### config.mk
export PLATFORM = ihp-sg13g2
export DESIGN_NAME = parking_slot_controller
export DESIGN_NICKNAME = d
export VERILOG_FILES = /design/src/rtl/parking_slot_controller.sv
export SDC_FILE = /design/constraint.sdc
export NUM_CORES = 1
export LEC_CHECK = 0
export BUFFER_PORTS_ARGS = -buffer_cell sg13g2_buf_1
export CORE_MARGIN = 20
export CORE_UTILIZATION = 49
export CTS_BUF_LIST = sg13g2_buf_4
export DETAILED_ROUTE_END_ITERATION = 10
export PLACE_DENSITY = 0.9
export SYNTH_ARGS = -nofsm -noshare
export SYNTH_HDL_FRONTEND = slang
export SYNTH_SLANG_ARGS = --single-unit
### constraint.sdc
create_clock -name clk -period 1.3 [get_ports clk]
set_clock_uncertainty 0.15 [all_clocks]
set_input_delay 0.195 -clock clk [delete_from_list [all_inputs] [get_ports clk]]
set_output_delay 0.195 -clock clk [all_outputs]
set_load 0.05 [all_outputs]
### src/rtl/parking_slot_controller.sv
// Parking lot occupancy sequencer: arbitrates entry/exit gate requests, picks the
// lowest free slot for arrivals and owns the occupancy bitmap (updated by XOR mask).
module parking_slot_controller #(
  parameter int N_SLOTS = 8
) (
  input  logic               clk,
  input  logic               rst_n,
  input  logic               entry_req,
  input  logic               exit_req,
  input  logic [2:0]         exit_slot,
  output logic               entry_ack,
  output logic               entry_reject,
  output logic [2:0]         entry_slot,
  output logic               exit_ack,
  output logic               exit_err,
  output logic [N_SLOTS-1:0] park_location,
  output logic [N_SLOTS-1:0] parking_capacity,
  output logic [3:0]         free_count,
  output logic               full,
  output logic               empty
);

  typedef enum logic [1:0] {IDLE, SERVE, ACK, RELEASE} state_t;

  state_t     state, state_d;
  logic       op_exit, op_ok, last_exit;
  logic [2:0] op_slot;
  logic       grant, grant_exit, exit_hit;
  logic [2:0] free_idx;

  // Occupancy decode; the descending scan leaves the lowest-index free slot in free_idx.
  always_comb begin
    free_count = 4'(N_SLOTS);
    free_idx   = 3'd0;
    for (int i = N_SLOTS - 1; i >= 0; i--) begin
      free_count = free_count - {3'b000, parking_capacity[i]};
      if (!parking_capacity[i]) free_idx = 3'(i);
    end
  end

  assign full     = &parking_capacity;
  assign empty    = ~|parking_capacity;
  assign exit_hit = (int'(exit_slot) < N_SLOTS) && parking_capacity[exit_slot];

  always_comb begin
    state_d       = state;
    grant         = 1'b0;
    grant_exit    = 1'b0;
    park_location = '0;
    entry_ack     = 1'b0;
    entry_reject  = 1'b0;
    exit_ack      = 1'b0;
    exit_err      = 1'b0;
    entry_slot    = 3'd0;
    case (state)
      IDLE: begin
        if (entry_req || exit_req) begin
          grant      = 1'b1;
          // On a tie, serve whichever side was not granted last.
          grant_exit = exit_req && (!entry_req || !last_exit);
          state_d    = SERVE;
        end
      end
      SERVE: begin
        if (op_ok) park_location = {{(N_SLOTS-1){1'b0}}, 1'b1} << op_slot;
        state_d = ACK;
      end
      ACK: begin
        entry_ack    = !op_exit &&  op_ok;
        entry_reject = !op_exit && !op_ok;
        exit_ack     =  op_exit &&  op_ok;
        exit_err     =  op_exit && !op_ok;
        if (entry_ack) entry_slot = op_slot;
        state_d      = RELEASE;
      end
      RELEASE: begin
        if (!(op_exit ? exit_req : entry_req)) state_d = IDLE;
      end
      default: state_d = IDLE;
    endcase
  end

  always_ff @(posedge clk or negedge rst_n) begin
    if (!rst_n) begin
      state            <= IDLE;
      parking_capacity <= '0;
      op_exit          <= 1'b0;
      op_ok            <= 1'b0;
      op_slot          <= 3'd0;
      last_exit        <= 1'b0;
    end else begin
      state            <= state_d;
      parking_capacity <= parking_capacity ^ park_location;
      if (grant) begin
        // Slot and outcome are fixed at grant time and never re-evaluated.
        op_exit <= grant_exit;
        op_slot <= grant_exit ? exit_slot : free_idx;
        op_ok   <= grant_exit ? exit_hit  : !full;
      end
      if (state == ACK) last_exit <= op_exit;
    end
  end

endmodule

After elaboration in Yosys (flattened, before gate mapping):

Index checks and enable logic that the tools add are counted.

* add/subtract/negate cells: 8
* multiply operators: 0
* div/mod/pow operators: 0
* $lt $le $gt $ge: 1
* equality and inequality tests: 5
* shift operators: 1
* muxes and demuxes: 28
* bitwise logic cells: 1
* reductions and logical operators: 17

Operators with widths (number)
* $mux W3: 11
* $sub A4 B1 Y4: 7
* $mux W8: 2
* $mux W1: 11
* $pmux W2 S4: 1
* $reduce_and A8 Y1: 1
* $reduce_or A8 Y1: 1
* $shl A1 B3 Y8 const A: 1
* $xor A8 B8 Y8: 1
* $logic_not A1 Y1: 6
* $logic_and A1 B1 Y1: 5
* $eq A2 B2 Y1 const B: 2
* $lt A3 B4 Y1 const B: 1
* $mux W2: 2
* $ne A2 B2 Y1 const B: 2
* $sub A4 B1 Y4 const A: 1
* $bmux W1 S3: 1
* $eq A2 B1 Y1 const B: 1
* $logic_not A2 Y1: 1
* $logic_or A1 B1 Y1: 2
* $reduce_and A2 Y1: 1

* register bits: 16
* latch bits: 0
* memory bits (writable): 0
* memory bits (read-only): 0
* input port bits: 7
* output and inout port bits: 29
* word-level logic and storage cells: 67
* memories: 0

Longest topological paths before layout:

* depth in word-level cells: 9
* gate-level depth with buffers: 8
* depth with buffers taken out: 6

Least setup slack after synthesis:

OpenSTA, ideal clock, no wires.

* kind: register to output
* start: register parking_capacity[6]
* end: output port free_count[3]
* data arrival time: 1.615 ns
* data required time: 0.955 ns
* path slack: -0.660 ns
* cell stages (with the launch flop): 9
* buffers on the path: 2
* path through: dfrbpq_1 -> buf_16 -> xnor2_1 -> xnor2_1 -> xnor2_1 -> a21oi_2 -> nor4_2 -> and2_1 -> buf_1

* longest elaborated chain between the ends: 7

Ends and longest elaborated chain
* start: declaration: line 17 `output logic [N_SLOTS-1:0] parking_capacity,`
* start signal: assignment: line 93 `parking_capacity <= parking_capacity ^ park_location;`
* $sub A4 B1 Y4 (7 in series): line 36 `free_count = free_count - {3'b000, parking_capacity[i]};`
* end: declaration: line 18 `output logic [3:0] free_count,`

No other way between the ends.

Worst setup path in the final report:

* start: register parking_capacity[6]
* end: output port free_count[2]

The elaborated chain is that of the path after synthesis.

==> key figures <==
Final layout
  • Ant diodes: 0
  • Fill count: 118
  • Area grow syn2layout: 61.58%
  • Fraction of layout cells with a size suffix above 1: between 30% and 40%
  • Nets: 249
  • Layout Utilization: 86.58%

Timing
  • Max-fanout violation count: 0
  • Crit path setup slack, layout: -0.6147 ns
  • Slew headroom: about nine tenths
  • Hold slack final: 0.1516 ns
  • Final setup fails: 14
  • Slew Limit Fails: 0
  • RSZ-0062 raised after global routing: yes
  • Final period utilization: 147.3%
  • Final hold violation count: 0
  • Crit path time final: between 1.5 and 2 ns
  • Slew at the pin with the worst max-slew slack: a little under 0.3 ns
  • FMAX: about 520 MHz

Critical path
  • Top cell by count, worst path: xnor2_1
  • Crit path cell chain: xnor2_1 -> xnor2_1 -> xnor2_1 -> a21oi_2 -> nor4_2 -> xor2_1 -> buf_8
  • Crit path required time: 0.95 ns
  • Crit Path Class: reg2out
  • Worst Reg-to-Reg Cells: 9
  • Buf/Inv on CP: 1
  • CP endpoint kind: primary output
  • Startpoint types: flip-flop
  • Largest stage delay, worst path: about 0.23 ns
  • Critical path's slowest cell: dfrbpq_2
  • Stages on the worst setup path: 7
  • Worst Path Arrival: 1.57 ns
  • Critical path peak fanout: 6
  • Delay-heaviest family, CP: XOR/XNOR gates

Routing
  • Wirelength per Cell: 35.14 um
  • Routed Antenna Nets: 0
  • Total vias in the final route: between 1.5k and 2k
  • Vias/cell: 7.350
  • WL final: 8538 um
  • DRC: 0
  • TritonRoute pass-1 iters: 5
  • 1st-iter DRT viols: 262

GRT
  • Number of global-route vias before repair: roughly 1.6k
  • GR Overflow Total: 0
  • Total GRT Usage: under 10%
  • Antenna violations before repair: 0
  • Largest net degree at the start of global routing: 9
  • First-pass GRT wire length: 10,810 um

Clock network
  • Clock Pin Slew Worst Setup and Hold Paths: 0.04 ns
  • Clock Sink Count: 16
  • H-tree levels: 2
  • Worst-Skew Late Latency: 0.19 ns
  • Clock root buffer: buf_4
  • Number of CTS-inserted buffers: 5
  • CTS tree: built
  • Longest Clk Path Bufs: 2

Die
  • Ports: 36
  • Chip Height: 105.7 um
  • Die width: 105.7 um
  • Die Footprint: 0.01117 sq mm
  • Core ar.: a little under 0.004 sq mm
  • Taps Inserted: 0
  • Initial Utilization: 53.58%
  • Num rows: 16

Synth
  • Mean post-synth cell area: about 15 sq um
  • Area leader, netlist: dfrbpq_1
  • Register area share after synthesis: 37.05%
  • Mapped Cells: 142
  • Yosys top cell area share: 37.05%
  • Netlist cell types: 27
  • Count of state elements after synthesis: 16
  • Top cells by area, synth: dfrbpq_1 (37%), xnor2_1 (8.2%), nand2_1 (4.8%)
  • Ys flop type: dfrbpq_1
  • Mapped Area: 0.002116 sq mm
  • Ys Warns: 1
  • Synthesized Nets: 149

Run
  • Maxcap violations: 0

Power and ir drop
  • IR drop worst, VDD: 0.03067 V
  • Pleak: 72.53 nW
  • Power per cell area: between 1000 and 1500 mW/mm^2

Place
  • Gpl congestion: slightly above 0.5
  • Detailed Place HPWL: 4555 um
  • IO Port Bufs: 35

Min path
  • Hold Crit Class: in2async

Outcome
  • Run status: finished with violations
  • Failing checks: setup timing
==> power by group <==
| group | internal (W) | total [W] | switching, W |
|---|---|---|---|
| Combinational | 0.00138 | 0.00336 | 0.00199 |
| Sequential | 0.000984 | 0.00120 | 0.000215 |
| Clock | 0.000149 | 0.000293 | 0.000145 |
| Total | 0.00251 | 0.00486 | 0.00235 |
==> metal layers <==
layer,global-route usage (%),wire [um]
Metal4,2.040,1405
Metal5,0,101
Metal3,13.22,3432
Metal2,22.71,3598
==> registers in the layout, indices dropped and copies added (netlist names) <==
signal,flops
op_ok,1
parking_capacity,8
op_slot,3
state,2
op_exit,1
last_exit,1
==> repair_timing <==
action,in CTS,in global routing
setup buffers,18,13
pin swaps,13,17
resized for setup,22,32
setup endpoints to repair,20,25
hold buffers,0,0
==> stage by stage <==
step	worst slack, ns	instance area, sq um	total power [W]	setup TNS, ns	cells
6_report	-0.6147	3418	0.004856	-3.360	243
5_1_grt	-0.6501	3418	0.005012	-4.372	243
4_1_cts	-0.3559	3144	0.004428	-1.785	234
3_5_place_dp	-0.1741	2845	0.003994	-0.6225	208
3_3_place_gp	-0.1174	2845	0.003899	-0.3841	208
2_1_floorplan	-0.3707	2210	0.002784	-2.640	142
==> final cells by class <==
type	count	area [sq um]	area share, %
clock inverter	3	16.33	0.4777
multi-input combinational	109	1326	38.80
inverter	10	63.50	1.858
sequential	16	803.8	23.51
clock buffer	5	72.58	2.123
timing repair buffer	100	1136	33.23
==> Yosys cell counts, types with 3 or more instances <==
master	number
dfrbpq_1	16
nand2_1	14
xnor2_1	12
o21ai_1	11
inv_1	10
nor2_1	10
nor3_1	9
a21oi_1	8
nor4_1	6
a22oi_1	5
and2_1	5
buf_1	5
xor2_1	5
nand3_1	4
and3_1	3
nand2b_1	3
nand4_1	3
==> cell families (layout without fill, tap and decap cells) <==
family                 after synthesis  after routing  synth area share [%]
buffers and inverters               17            118                 7.119
AO/OA/AOI/OAI                       26             26                 12.00
AND/OR/NAND/NOR                     62             62                 26.85
flip-flops                          16             16                 37.05
XOR/XNOR                            17             17                 11.66
multiplexers                         4              4                 5.318
==> cell usage in the layout, fill, tap and decap left out, types with 3 or more instances in the layout <==
master    instances
buf_1            68
buf_8            21
xnor2_1          12
nand2_1          12
o21ai_1          11
dfrbpq_2         11
inv_1            10
buf_2             8
nor3_2            7
buf_4             7
nor2_1            6
xor2_1            5
a21oi_2           5
a22oi_1           5
nor4_2            5
dfrbpq_1          5
and2_1            4
nor2_2            4
a21oi_1           4
nand3_1           4
and3_1            3
nand4_1           3
==> final timing paths <==
path / startpoint / end / slack [ns]
setup / recovery: parking_capacity[6]$_DFF_PN0_ / free_count[2] / -0.61
hold / removal: rst_n / op_slot[2]$_DFFE_PN0P_ / 0.15
setup reg to reg: parking_capacity[6]$_DFF_PN0_ / op_ok$_DFFE_PN0P_ / -0.24
hold reg to reg: last_exit$_DFFE_PN0P_ / last_exit$_DFFE_PN0P_ / 0.18
max in group asynchronous: rst_n / parking_capacity[5]$_DFF_PN0_ / 0.49
min in group clk: exit_slot[1] / op_slot[1]$_DFFE_PN0P_ / 0.16
No activity file was read; power rests on OpenSTA's default activity.
